<file path="src/rtl/multdiv_pkg.sv">
// Shared definitions for the iterative multiply/divide unit.
//   state_t : control FSM states (IDLE, MUL, DIV, DONE)
//   OP_MUL  : ALU opcode for mul, shared with the processor decode
//   OP_DIV  : ALU opcode for div, shared with the processor decode
package multdiv_pkg;

    typedef enum logic [1:0] {
        IDLE = 2'd0,
        MUL  = 2'd1,
        DIV  = 2'd2,
        DONE = 2'd3
    } state_t;

    localparam logic [4:0] OP_MUL = 5'b00110;
    localparam logic [4:0] OP_DIV = 5'b00111;

endpackage

</file>
<file path="src/rtl/multdiv_addsub.sv">
// Add/subtract cell shared by the multiply accumulate and the divide trial
// subtraction.
//   op_x, op_y : operands (WIDTH bits, unsigned)
//   sub        : 0 -> op_x + op_y, 1 -> op_x - op_y
//   sum        : WIDTH-bit result
//   carry      : carry-out; when subtracting, 1 means op_x >= op_y
module multdiv_addsub
    import multdiv_pkg::*;
#(
    parameter int unsigned WIDTH = 33
) (
    input  logic [WIDTH-1:0] op_x,
    input  logic [WIDTH-1:0] op_y,
    input  logic             sub,
    output logic [WIDTH-1:0] sum,
    output logic             carry
);

    logic [WIDTH-1:0] y_sel;

    always_comb begin
        y_sel        = sub ? ~op_y : op_y;
        {carry, sum} = {1'b0, op_x} + {1'b0, y_sel} + {{WIDTH{1'b0}}, sub};
    end

endmodule

</file>
<file path="src/rtl/multdiv_unit.sv">
// Iterative signed multiply/divide unit for the execute stage.
//   clock          : master clock, rising edge
//   reset          : asynchronous active-low reset
//   data_operandA  : multiplicand / dividend (two's complement)
//   data_operandB  : multiplier / divisor (two's complement)
//   ctrl_MULT      : start-multiply strobe (wins over ctrl_DIV)
//   ctrl_DIV       : start-divide strobe
//   data_result    : product (low WIDTH bits) or quotient
//   data_exception : multiply overflow, divide-by-zero or divide overflow
//   data_resultRDY : one-cycle completion pulse
//   busy           : high from the cycle after a start until the RDY cycle
// Magnitudes are processed unsigned over WIDTH iterations; the sign is
// applied in DONE.
module multdiv_unit
    import multdiv_pkg::*;
#(
    parameter int unsigned WIDTH = 32
) (
    input  logic             clock,
    input  logic             reset,
    input  logic [WIDTH-1:0] data_operandA,
    input  logic [WIDTH-1:0] data_operandB,
    input  logic             ctrl_MULT,
    input  logic             ctrl_DIV,
    output logic [WIDTH-1:0] data_result,
    output logic             data_exception,
    output logic             data_resultRDY,
    output logic             busy
);

    localparam int unsigned      CNT_W   = $clog2(WIDTH + 1);
    localparam logic [CNT_W-1:0] LAST    = CNT_W'(WIDTH - 1);
    localparam logic [CNT_W-1:0] CNT_ONE = CNT_W'(1);
    localparam logic [WIDTH-1:0] ONE_W   = WIDTH'(1);
    localparam logic [2*WIDTH-1:0] ONE_2W = (2*WIDTH)'(1);

    state_t             state;
    logic [CNT_W-1:0]   cnt;
    logic [WIDTH-1:0]   mag_a;
    logic [WIDTH-1:0]   mag_b;
    logic               sign;
    logic               op_div;
    // Multiply: {product_hi, multiplier shifting out}.
    // Divide:   {remainder, dividend shifting out / quotient shifting in}.
    logic [2*WIDTH-1:0] acc;

    logic               start;
    logic [WIDTH-1:0]   abs_a;
    logic [WIDTH-1:0]   abs_b;

    logic [WIDTH:0]     as_x;
    logic [WIDTH:0]     as_y;
    logic               as_sub;
    logic [WIDTH:0]     as_sum;
    logic               as_carry;

    logic [2*WIDTH-1:0] prod_s;
    logic [WIDTH:0]     prod_top;
    logic               mul_exc;
    logic [WIDTH-1:0]   quo_s;
    logic               div_zero;
    logic               div_ovf;

    assign start = ctrl_MULT | ctrl_DIV;

    // The most-negative value maps to 2^(WIDTH-1), still representable unsigned.
    always_comb begin
        abs_a = data_operandA[WIDTH-1] ? (~data_operandA + ONE_W) : data_operandA;
        abs_b = data_operandB[WIDTH-1] ? (~data_operandB + ONE_W) : data_operandB;
    end

    // Adder operand select: accumulate |A| into the product high half, or
    // trial-subtract |B| from the left-shifted partial remainder.
    always_comb begin
        as_x   = {1'b0, acc[2*WIDTH-1:WIDTH]};
        as_y   = {1'b0, mag_a};
        as_sub = 1'b0;
        if (state == DIV) begin
            as_x   = {acc[2*WIDTH-1:WIDTH], acc[WIDTH-1]};
            as_y   = {1'b0, mag_b};
            as_sub = 1'b1;
        end
    end

    multdiv_addsub #(
        .WIDTH (WIDTH + 1)
    ) u_addsub (
        .op_x  (as_x),
        .op_y  (as_y),
        .sub   (as_sub),
        .sum   (as_sum),
        .carry (as_carry)
    );

    // Sign fixup and exception detection on the finished magnitude.
    always_comb begin
        prod_s   = sign ? (~acc + ONE_2W) : acc;
        prod_top = prod_s[2*WIDTH-1:WIDTH-1];
        mul_exc  = !((&prod_top) || !(|prod_top));
        quo_s    = sign ? (~acc[WIDTH-1:0] + ONE_W) : acc[WIDTH-1:0];
        div_zero = (mag_b == '0);
        // A positive quotient with its msb set only arises from min / -1.
        div_ovf  = !sign && acc[WIDTH-1];
    end

    always_ff @(posedge clock or negedge reset) begin
        if (!reset) begin
            state          <= IDLE;
            cnt            <= '0;
            mag_a          <= '0;
            mag_b          <= '0;
            sign           <= 1'b0;
            op_div         <= 1'b0;
            acc            <= '0;
            data_result    <= '0;
            data_exception <= 1'b0;
            data_resultRDY <= 1'b0;
            busy           <= 1'b0;
        end else begin
            data_resultRDY <= 1'b0;
            if (start) begin
                mag_a  <= abs_a;
                mag_b  <= abs_b;
                sign   <= data_operandA[WIDTH-1] ^ data_operandB[WIDTH-1];
                cnt    <= '0;
                busy   <= 1'b1;
                op_div <= !ctrl_MULT;
                if (ctrl_MULT) begin
                    acc   <= {{WIDTH{1'b0}}, abs_b};
                    state <= MUL;
                end else begin
                    acc   <= {{WIDTH{1'b0}}, abs_a};
                    state <= DIV;
                end
            end else begin
                case (state)
                    IDLE: ;
                    MUL: begin
                        if (acc[0])
                            acc <= {as_sum, acc[WIDTH-1:1]};
                        else
                            acc <= {1'b0, acc[2*WIDTH-1:1]};
                        cnt <= cnt + CNT_ONE;
                        if (cnt == LAST)
                            state <= DONE;
                    end
                    DIV: begin
                        if (as_carry)
                            acc <= {as_sum[WIDTH-1:0], acc[WIDTH-2:0], 1'b1};
                        else
                            acc <= {acc[2*WIDTH-2:0], 1'b0};
                        cnt <= cnt + CNT_ONE;
                        if (cnt == LAST)
                            state <= DONE;
                    end
                    DONE: begin
                        if (op_div) begin
                            if (div_zero) begin
                                data_result    <= '0;
                                data_exception <= 1'b1;
                            end else begin
                                data_result    <= quo_s;
                                data_exception <= div_ovf;
                            end
                        end else begin
                            data_result    <= prod_s[WIDTH-1:0];
                            data_exception <= mul_exc;
                        end
                        data_resultRDY <= 1'b1;
                        busy           <= 1'b0;
                        state          <= IDLE;
                    end
                    default: state <= IDLE;
                endcase
            end
        end
    end

endmodule

</file>
<file path="config.mk">
export PLATFORM = ihp-sg13g2
export DESIGN_NAME = multdiv_unit
export DESIGN_NICKNAME = d
export VERILOG_FILES = /design/src/rtl/multdiv_pkg.sv /design/src/rtl/multdiv_addsub.sv /design/src/rtl/multdiv_unit.sv
export SDC_FILE = /design/constraint.sdc
export NUM_CORES = 1
export LEC_CHECK = 0
export ABC_AREA = 1
export BUFFER_PORTS_ARGS = -buffer_cell sg13g2_buf_2
export CORE_MARGIN = 22
export CORE_UTILIZATION = 42
export CTS_CLUSTER_SIZE = 7
export DETAILED_ROUTE_END_ITERATION = 12
export GPL_TIMING_DRIVEN = 0
export MAX_ROUTING_LAYER = Metal4
export SLEW_MARGIN = 20
export SYNTH_ARGS = -nofsm -noshare
export SYNTH_HDL_FRONTEND = slang
export SYNTH_SLANG_ARGS = --single-unit
</file>
<file path="constraint.sdc">
create_clock -name clock -period 8.84 [get_ports clock]
set_input_delay 0 -clock clock [delete_from_list [all_inputs] [get_ports clock]]
set_output_delay 0 -clock clock [all_outputs]
set_load 0.01 [all_outputs]
</file>
==> flow_metrics.env, run 1 <==
export IMPL_routed_wirelength_um=69800
export IMPL_grt_max_degree=17
export IMPL_die_height_um=287
export IMPL_p_per_area_mw_per_mm2=124
export IMPL_crit_top_cell="nand2_1"
export IMPL_startpoint_type="flip-flop"
export IMPL_criticalPathCategory="reg2reg"
export IMPL_portBuffers=97
export IMPL_synth_area_per_cell_sq_um=12.3
export IMPL_use_metal3=0.172
export IMPL_path_buf_inv=17
export IMPL_drv_fanout=1
export IMPL_gp_congestion=0.673
export IMPL_ff2ff_setup_slack_ns=4.46
export IMPL_antenna_found_initial=0
export IMPL_cts_sinks=173
export IMPL_nWellTaps=0
export IMPL_synth_warnings=1
export IMPL_synth_most_common_cell="nand2_1"
export IMPL_hold_viol=0
export IMPL_cts_setup_buffers=0
export IMPL_yosys_area_top_type_share=0.342
export IMPL_slew_viol_final=0
export IMPL_status="finished with violations"
export IMPL_grt_setup_unrepaired="false"
export IMPL_critPathRequiredTime_ns=9.10
export IMPL_grt_ovfl_total=0
export IMPL_viasPerCell=6.32
export IMPL_ff_latch_area_sq_mm=0.00848
export IMPL_core_rowCount=64
export IMPL_ant_nets=0
export IMPL_clkTransAtPathRegs_ns=0.03
export IMPL_whs_path_depth=4
export IMPL_worst_pin_slew_ns=0.400
export IMPL_clkLatencyLatePin_ns=0.38
export IMPL_slowest_stage="buf_1"
export IMPL_routedWlPerCell_um=29.5
export IMPL_clock_power_share=0.227
export IMPL_p_int_mw=2.37
export IMPL_dieWidth_um=287
export IMPL_placed_cells=2240
export IMPL_grt_pass1_vias=14408
export IMPL_use_metal4=0.0156
export IMPL_fillers=3535
export IMPL_hpwl_um=56800
export IMPL_syn_num_nets=2088
export IMPL_violations="fanout limit"
export IMPL_finalHoldWorstSlack_ns=0.0297
export IMPL_grt_util_metal2=0.271
export IMPL_core_area_sq_mm=0.0586
export IMPL_ys_ff_latch=173
export IMPL_relSlewSlack=0.841
export IMPL_start_util=0.422
export IMPL_gr_usage_all_layers=0.154
export IMPL_area_delta_synth_final_pct=17.6
export IMPL_drive_gt1_frac=0.0850
export IMPL_p_total_mw=3.61
export IMPL_diodes=0
export IMPL_route_detailed_drc=0
export IMPL_yosys_area_top_type="dfrbpq_1"
export IMPL_period_share=0.495
export IMPL_rr_endpoint="acc[35]"
export IMPL_io_pins=103
export IMPL_cp_end_kind="flip-flop"
export IMPL_top_usage_layer="Metal2"
export IMPL_multi_input_area_sq_mm=0.0140
export IMPL_fin_skew_ns=0.0109
export IMPL_cts_tree="built"
export IMPL_ir_drop_mv=8.81
export IMPL_syn_inst=2020
export IMPL_finalNonFillerCells=2364
export IMPL_cts_buffers=49
export IMPL_hold_start="data_operandB[6]"
export IMPL_synth_area_sq_mm=0.0247
export IMPL_tns_ns=0
export IMPL_drt_iter0_drc=1023
export IMPL_synthFlopType="dfrbpq_1"
export IMPL_seq_power_share=0.384
export IMPL_vias=14938
export IMPL_crit_arrival_ns=4.64
export IMPL_postCtsResizedCells=0
export IMPL_ys_seq_area_frac=0.342
export IMPL_r2r_cells=35
export IMPL_cts_max_path_buffers=3
export IMPL_hold_path_endpoint="mag_b[6]"
export IMPL_die_area_sq_mm=0.0822
export IMPL_synthDistinctLibCells=37
export IMPL_postCtsHoldBufs=61
export IMPL_timing_rr_start="state[1]"
export IMPL_cp_top_family="buffers and inverters"
export IMPL_p_leak_nw=2000
export IMPL_drv_cap=0
export IMPL_p_sw_mw=1.24
export IMPL_dr_pass1_iters=7
export IMPL_cp_max_fo=8
export IMPL_fin_area_sq_mm=0.0291
export IMPL_grt_pass1_wl_um=103000
export IMPL_setup_violations=0
export IMPL_ys_top_cells_by_count="nand2_1, nor2_1, o21ai_1"
export IMPL_switching_share=0.343
export IMPL_hold_path_class="in2reg"
export IMPL_place_area_sq_mm=0.0265
export IMPL_comb_power_share=0.389
export IMPL_root_buffer="buf_8"
export IMPL_period_minus_slack_ns=4.38
export IMPL_cpPeakStageDelay_ns=0.23
export IMPL_htreeDepth=5
export IMPL_max_freq_mhz=228
export IMPL_yosys_top_cells_area="dfrbpq_1, nand2_1, o21ai_1, nor2_1, a21oi_1"
export IMPL_nNetsFinal=2421
-- registers in the layout (all words and copies together), names as in the netlist --
register and flops:
acc 64, busy 1, cnt 6, data_exception 1
data_result 32, data_resultRDY 1, mag_a 32, mag_b 32
op_div 1, sign 1, state 2
-- cell type report --
| class | instances | share of cell area |
|---|---|---|
| flip-flops and latches | 173 | 0.291 |
| inverters | 169 | 0.0326 |
| plain buffers | 156 | 0.0464 |
| clock buffers | 49 | 0.0517 |
| repair buffers | 282 | 0.0957 |
| multi-input cells | 1522 | 0.480 |
| clock inverters | 13 | 0.00243 |
-- cells by family (layout without fill, tap and decap cells) --
group,Yosys count,after routing,share of synthesized area
AOI/OAI and AO/OA,382,382,0.147
muxes,47,47,0.0345
DFF,173,173,0.342
buffers and inverters,325,669,0.0929
and+or+nand+nor,965,965,0.309
xor gates and xnor gates,128,128,0.0751
-- routing by layer --
layer / up-vias / wire [um]
Metal5: - / 0
Metal4: 0 / 6710
Metal2: 6827 / 32800
Metal1: 7352 / -
Metal3: 759 / 30300
-- power groups by stage --
| stage | Combinational (mW) | Sequential [mW] | Clock, mW |
|---|---|---|---|
| floorplan | 0.913 | 1.39 | 0 |
| global placement | 1.28 | 1.40 | 0 |
| detailed placement | 1.36 | 1.39 | 0 |
| CTS | 1.39 | 1.39 | 0.822 |
| global route | 1.55 | 1.40 | 0.857 |
| finish | 1.41 | 1.39 | 0.820 |
-- metrics by stage --
stage / utilization / worst slack (ns)
final: 0.496 / 4.46
after global routing: 0.496 / 4.01
after CTS: 0.496 / 4.50
after detailed placement: 0.452 / 4.52
after global placement: 0.437 / 5.10
after floorplan: - / 5.97
-- tightest hold or removal path: stages --
cell and delay, ns:
buf_2 0.06, inv_1 0.06, xnor2_1 0.12, mux2_1 0.13
-- worst max-delay path by stage --
stage | slack (ns) | depth (start not counted) | startpoint | end
detailed placement | 4.52 | 35 | state[1] | acc[39]
finish | 4.46 | 35 | state[1] | acc[35]
CTS | 4.50 | 35 | state[1] | acc[35]
global placement | 5.10 | 34 | acc[0] | data_exception
global route | 4.01 | 35 | state[1] | acc[35]
floorplan | 5.97 | 34 | acc[0] | data_exception
-- cell usage in the layout (no fill, tap or decap), types with 13 or more instances in the layout --
cell type and instances:
buf_2 109, xor2_1 39, nand2b_1 49, buf_8 40, a21oi_1 156, nand4_1 13
o21ai_1 192, buf_16 17, nor2_1 205, dlygate4sd3_1 62, mux2_1 47, buf_1 253
nand2_1 483, nor2b_1 20, a221oi_1 25, nor3_1 29, xnor2_1 89, dfrbpq_1 173
inv_1 176, nand3_1 117
No activity file was read; power rests on OpenSTA's default activity.
==> run 2, diff against run 1 <==
--- a/config.mk
+++ b/config.mk
@@ -5,7 +5,7 @@
 export SDC_FILE = /design/constraint.sdc
 export NUM_CORES = 1
 export LEC_CHECK = 0
-export ABC_AREA = 1
+export ABC_AREA = 0
 export BUFFER_PORTS_ARGS = -buffer_cell sg13g2_buf_2
 export CORE_MARGIN = 22
 export CORE_UTILIZATION = 42
==> constraint.sdc (replaced) <==
create_clock -name clock -period 3.7 [get_ports clock]
set_input_delay 0 -clock clock [delete_from_list [all_inputs] [get_ports clock]]
set_output_delay 0 -clock clock [all_outputs]
set_load 0.01 [all_outputs]
==> run 2 against run 1 <==
The flow still finishes with violations (fanout limit). Maximum frequency grew 23%. Setup slack got worse by 4.3 ns. Synthesized cell count grew 2.2%.
==> flow_metrics.env, run 2 <==
export IMPL_violations="fanout limit"
export IMPL_wl_metal2_um=39300
export IMPL_yosys_top_cells_area="dfrbpq_1, o21ai_1, mux2_1, xnor2_1, buf_1"
export IMPL_slew_viol_final=0
export IMPL_final_cell_mix="buf_1, o21ai_1, nand2_1, dfrbpq_1, nor2_1"
export IMPL_max_freq_mhz=281
export IMPL_utilization=0.496
export IMPL_fillers=3850
export IMPL_status="finished with violations"
export IMPL_criticalPathCategory="reg2reg"
export IMPL_dr_pass1_iters=5
export IMPL_routed_wirelength_um=91700
export IMPL_start_util=0.423
export IMPL_critPathRequiredTime_ns=3.90
export IMPL_dieWidth_um=299
export IMPL_period_share=0.962
export IMPL_startpoint_type="flip-flop"
export IMPL_hold_path_class="in2reg"
export IMPL_cpPeakStageDelay_ns=0.23
export IMPL_fin_area_sq_mm=0.0320
export IMPL_p_total_mw=6.50
export IMPL_drt_iter0_drc=1678
export IMPL_p_per_area_mw_per_mm2=203
export IMPL_grt_setup_unrepaired="false"
export IMPL_grt_ovfl_total=0
export IMPL_dr_wl_metal3_um=44100
export IMPL_clkLatencyLatePin_ns=0.39
export IMPL_core_area_sq_mm=0.0644
export IMPL_synthDistinctLibCells=33
export IMPL_final_common_cell="buf_1"
export IMPL_gp_congestion=0.685
export IMPL_place_area_sq_mm=0.0292
export IMPL_core_rowCount=67
export IMPL_clkTransAtPathRegs_ns=0.03
export IMPL_grt_pass1_wl_um=133000
export IMPL_area_delta_synth_final_pct=17.3
export IMPL_yosys_area_top_type_share=0.311
export IMPL_drv_fanout=1
export IMPL_die_area_sq_mm=0.0892
export IMPL_synth_area_sq_mm=0.0273
export IMPL_cts_tree="built"
export IMPL_nWellTaps=0
export IMPL_worst_pin_slew_ns=0.699
export IMPL_cp_end_kind="flip-flop"
export IMPL_synthFlopType="dfrbpq_1"
export IMPL_route_detailed_drc=0
export IMPL_slowest_stage="buf_1"
export IMPL_antenna_found_initial=0
export IMPL_metal4_length_um=8330
export IMPL_io_pins=103
export IMPL_crit_chain="buf_2 > nor2b_1 > buf_2 > buf_4 > buf_2 > buf_8 > buf_2 > buf_4 > buf_2 > buf_2 > buf_2 > buf_1 > buf_2 > buf_1 > buf_2 > buf_1 > buf_4 > a21oi_1 > nand2_1 > a21oi_1 > a221oi_1"
export IMPL_syn_inst=2064
export IMPL_cts_max_path_buffers=3
export IMPL_drv_cap=0
export IMPL_ir_drop_mv=4.68
export IMPL_ff_latch_area_sq_mm=0.00848
export IMPL_p_leak_nw=2210
export IMPL_vias=17364
export IMPL_yosys_area_top_type="dfrbpq_1"
export IMPL_fin_skew_ns=0.0106
export IMPL_diodes=0
export IMPL_routedWlPerCell_um=37.7
export IMPL_multi_input_area_sq_mm=0.0160
export IMPL_relSlewSlack=0.721
export IMPL_cts_buffers=49
export IMPL_hold_viol=0
export IMPL_viasPerCell=7.14
export IMPL_ys_ff_latch=173
export IMPL_cts_sinks=173
export IMPL_nNetsFinal=2489
export IMPL_period_minus_slack_ns=3.56
export IMPL_setup_violations=0
export IMPL_largest_register="acc"
export IMPL_gr_usage_all_layers=0.183
export IMPL_drive_gt1_frac=0.0917
export IMPL_grt_max_degree=17
export IMPL_htreeDepth=5
export IMPL_root_buffer="buf_8"
export IMPL_ys_top_cells_by_count="buf_1, o21ai_1, nand2_1"
export IMPL_dp_slack_ns=-1.73
export IMPL_synth_most_common_cell="buf_1"
export IMPL_portBuffers=90
export IMPL_synth_warnings=1
export IMPL_ys_seq_area_frac=0.311
export IMPL_ant_nets=0
export IMPL_syn_num_nets=2132
export IMPL_synth_area_per_cell_sq_um=13.2
export IMPL_crit_arrival_ns=3.76
export IMPL_crit_top_cell="buf_2"
export IMPL_hpwl_um=73900
export IMPL_cp_max_fo=8
export IMPL_finalHoldWorstSlack_ns=0.0360
export IMPL_fin_ws_ns=0.142
export IMPL_grt_pass1_vias=16541
export IMPL_die_height_um=299
export IMPL_largest_reg_flops=64
==> run 2: worst paths after layout <==
| path | startpoint | endpoint | slack [ns] | cells past startpoint |
|---|---|---|---|---|
| max in group asynchronous | reset | acc[2] | 2.61 | 6 |
| max | state[1] | acc[59] | 0.14 | 21 |
| min | data_operandB[26] | mag_b[26] | 0.04 | 4 |
| min in group asynchronous | reset | acc[33] | 0.33 | 3 |
| max reg2reg | state[1] | acc[59] | 0.14 | 21 |
| min reg2reg | data_result[28] | data_result[28] | 0.28 | 2 |
==> run 2: worst max-delay path: cells and delay by family, from the launching register on <==
kind	cells	cell delay, ns
buffers and inverters	16	2.78
AOI/OAI and AO/OA	3	0.26
DFF	1	0.17
and+or+nand+nor	2	0.16
==> run 2: layout make-up <==
class / count / area share
clock inverter: 13 / 0.00221
timing repair buffer: 307 / 0.0974
clock buffer: 49 / 0.0471
sequential: 173 / 0.265
buffer: 273 / 0.0706
inverter: 93 / 0.0158
multi-input combinational: 1524 / 0.502
==> run 2: routing by layer <==
| layer | up-vias | part of all wire | global-route usage |
|---|---|---|---|
| Metal3 | 1218 | 0.48 | 0.229 |
| Metal4 | 0 | 0.091 | 0.00558 |
| Metal2 | 8258 | 0.43 | 0.303 |
| Metal5 | - | 0 | - |
| Metal1 | 7888 | - | - |
==> run 2: cell families after synthesis <==
logic type             after synthesis  share of synthesized area
buffers and inverters              367                      0.101
flip-flops                         173                      0.311
multiplexers                       101                     0.0672
AO/OA/AOI/OAI                      519                      0.190
AND/OR/NAND/NOR                    717                      0.231
XOR/XNOR                           187                     0.0996
==> run 2: power by group <==
part | internal, mW | switching (mW) | total, mW
sequential | 2.84 | 0.0815 | 2.92
combinational | 0.636 | 0.978 | 1.61
clock | 1.30 | 0.675 | 1.97
==> run 2: through the flow <==
step	cells	setup TNS, ns
after floorplan	2064	0
after global placement	2154	0
after detailed placement	2307	-69.53
after CTS	2432	0
after global routing	2432	0
final	2432	0
==> run 2: what timing repair did <==
item,CTS,global route
endpoints found under the hold margin,84,0
gates resized for setup,35,12
hold buffers,64,0
setup buffers,0,0
endpoints found under the setup margin,63,48
==> run 3, diff against run 2 <==
--- a/config.mk
+++ b/config.mk
@@ -13,6 +13,8 @@
 export DETAILED_ROUTE_END_ITERATION = 12
 export GPL_TIMING_DRIVEN = 0
 export MAX_ROUTING_LAYER = Metal4
+export PLACE_DENSITY = 0.61
+export SETUP_SLACK_MARGIN = 0.5
 export SLEW_MARGIN = 20
 export SYNTH_ARGS = -nofsm -noshare
 export SYNTH_HDL_FRONTEND = slang
==> run 3 against run 2 <==
Clock skew rose by 0.00056 ns. Die area is the same. Register-to-register slack gained 0.46 ns. Highest routed layer unchanged. Hold slack better by 0.0063 ns. Cell area is 1.1% higher. Wire length up 2.4%. First-iteration DRC count is 5.2% higher. Combinational power about the same. The run still ends with fanout limit unresolved.
==> flow_metrics.env, run 3 (synthesis results as in run 2) <==
export IMPL_status="finished with violations"
export IMPL_violations="fanout limit"
export IMPL_dr_pass1_iters=7
export IMPL_cts_tree="built"
export IMPL_critPathRequiredTime_ns=3.95
export IMPL_hold_path_class="in2reg"
export IMPL_ant_nets=0
export IMPL_clkLatencyLatePin_ns=0.39
export IMPL_comb_power_share=0.251
export IMPL_largest_register="acc"
export IMPL_seq_power_share=0.445
export IMPL_hpwl_um=75900
export IMPL_grt_pass1_wl_um=134000
export IMPL_drt_iter0_drc=1765
export IMPL_period_share=0.837
export IMPL_setup_violations=0
export IMPL_root_buffer="buf_8"
export IMPL_vias=17175
export IMPL_hold_start="data_operandB[9]"
export IMPL_route_detailed_drc=0
export IMPL_dp_slack_ns=-1.75
export IMPL_core_rowCount=67
export IMPL_viasPerCell=7.03
export IMPL_p_int_mw=4.78
export IMPL_routed_wirelength_um=94000
export IMPL_portBuffers=90
export IMPL_worst_pin_slew_ns=0.615
export IMPL_p_leak_nw=2190
export IMPL_drv_cap=0
export IMPL_gr_usage_all_layers=0.189
export IMPL_max_freq_mhz=323
export IMPL_finalHoldWorstSlack_ns=0.0422
export IMPL_fin_ws_ns=0.603
export IMPL_cts_max_path_buffers=3
export IMPL_dieWidth_um=299
export IMPL_ff2ff_setup_slack_ns=0.60
export IMPL_start_util=0.423
export IMPL_p_per_area_mw_per_mm2=203
export IMPL_drv_fanout=1
export IMPL_period_minus_slack_ns=3.10
export IMPL_tns_ns=0
export IMPL_ir_drop_mv=3.91
export IMPL_cp_max_fo=8
export IMPL_place_area_sq_mm=0.0292
export IMPL_largest_reg_flops=64
export IMPL_utilization=0.502
export IMPL_rr_endpoint="acc[36]"
export IMPL_nWellTaps=0
export IMPL_drive_gt1_frac=0.0974
export IMPL_crit_arrival_ns=3.34
export IMPL_slew_viol_final=0
export IMPL_nNetsFinal=2501
export IMPL_cp_end_kind="flip-flop"
export IMPL_die_height_um=299
export IMPL_cts_buffers=49
export IMPL_core_area_sq_mm=0.0644
export IMPL_fin_area_sq_mm=0.0323
export IMPL_io_pins=103
export IMPL_whs_path_depth=3
export IMPL_hold_path_endpoint="mag_b[9]"
export IMPL_timing_rr_start="state[0]"
export IMPL_final_common_cell="buf_1"
export IMPL_final_cell_mix="buf_1, o21ai_1, nand2_1, dfrbpq_1, nor2_1"
export IMPL_grt_pass1_vias=16579
export IMPL_grt_ovfl_total=0
export IMPL_startpoint_type="flip-flop"
export IMPL_p_sw_mw=1.77
export IMPL_criticalPathCategory="reg2reg"
export IMPL_routedWlPerCell_um=38.4
export IMPL_diodes=0
export IMPL_die_area_sq_mm=0.0892
export IMPL_grt_max_degree=17
export IMPL_area_delta_synth_final_pct=18.6
export IMPL_fin_skew_ns=0.0112
export IMPL_switching_share=0.270
export IMPL_antenna_found_initial=0
export IMPL_clkTransAtPathRegs_ns=0.03
export IMPL_htreeDepth=5
export IMPL_gp_congestion=0.707
export IMPL_clock_power_share=0.304
export IMPL_relSlewSlack=0.755
export IMPL_r2r_cells=20
export IMPL_grt_setup_unrepaired="true"
export IMPL_cts_sinks=173
export IMPL_hold_viol=0
-- run 3: changes by cell type in the layout (fill, tap and decap cells not counted), sizes merged --
cell / previous run / this run
buf: 565 / 572
dlygate4sd3: 64 / 69
-- run 3: area by class of cell --
type | count | area (sq um)
repair buffers | 318 | 3360
flip-flops and latches | 173 | 8480
inverters | 93 | 508
plain buffers | 274 | 2330
clock buffers | 49 | 1500
clock inverters | 13 | 70.8
fillers | 3854 | 32100
multi-input cells | 1524 | 16100
-- run 3: worst max path at each step --
stage	from	slack (ns)	endpoint
global route	state[1]	0.49	acc[49]
global placement	state[0]	0.53	acc[62]
CTS	state[1]	0.51	acc[55]
detailed placement	state[0]	-1.75	acc[24]
floorplan	state[0]	1.51	acc[49]
finish	state[0]	0.60	acc[36]
-- run 3: routing by layer --
metal / vias up / routed length, um / global-route usage
Metal1: 7893 / - / -
Metal2: 8138 / 40700 / 0.307
Metal3: 1144 / 44800 / 0.234
Metal4: 0 / 8490 / 0.0140
Metal5: - / 0 / -
-- run 3: power by group through the flow --
stage / Combinational [mW] / Clock (mW) / Sequential (mW)
2_1_floorplan: 0.933 / 0 / 2.94
3_3_place_gp: 1.43 / 0 / 2.95
3_5_place_dp: 1.52 / 0 / 2.94
4_1_cts: 1.59 / 1.99 / 2.92
5_1_grt: 1.76 / 2.08 / 2.93
6_report: 1.64 / 1.99 / 2.92
-- run 3: timing repair --
| action | 4_1_cts | 5_1_grt |
|---|---|---|
| endpoints found under the setup margin | 63 | 52 |
| pin swaps | 0 | 5 |
| gates resized for setup | 67 | 21 |
| cloned | 0 | 0 |
| hold endpoints to repair | 88 | 1 |
| hold buffers | 68 | 1 |
| setup buffers | 0 | 7 |
-- run 3: metrics by stage --
stage          instances  total power [mW]
6_report            2444              6.55
4_1_cts             2436              6.49
3_3_place_gp        2154              4.38
3_5_place_dp        2306              4.45
5_1_grt             2444              6.77
2_1_floorplan       2064              3.87
-- run 3: worst max-delay path, cell delays in order, from the launching register on --
cell and delay (ns):
dfrbpq_1 0.17, buf_4 0.09, nand2b_1 0.12, buf_8 0.12, buf_8 0.09, buf_2 0.18, mux2_1 0.22, nand4_1 0.22
nor2b_1 0.14, and4_1 0.19, buf_1 0.15, o21ai_1 0.12, buf_2 0.12, a21oi_1 0.10, nor4_2 0.07, nor2_1 0.08
buf_4 0.16, buf_4 0.12, buf_2 0.19, mux2_1 0.21, o21ai_1 0.09
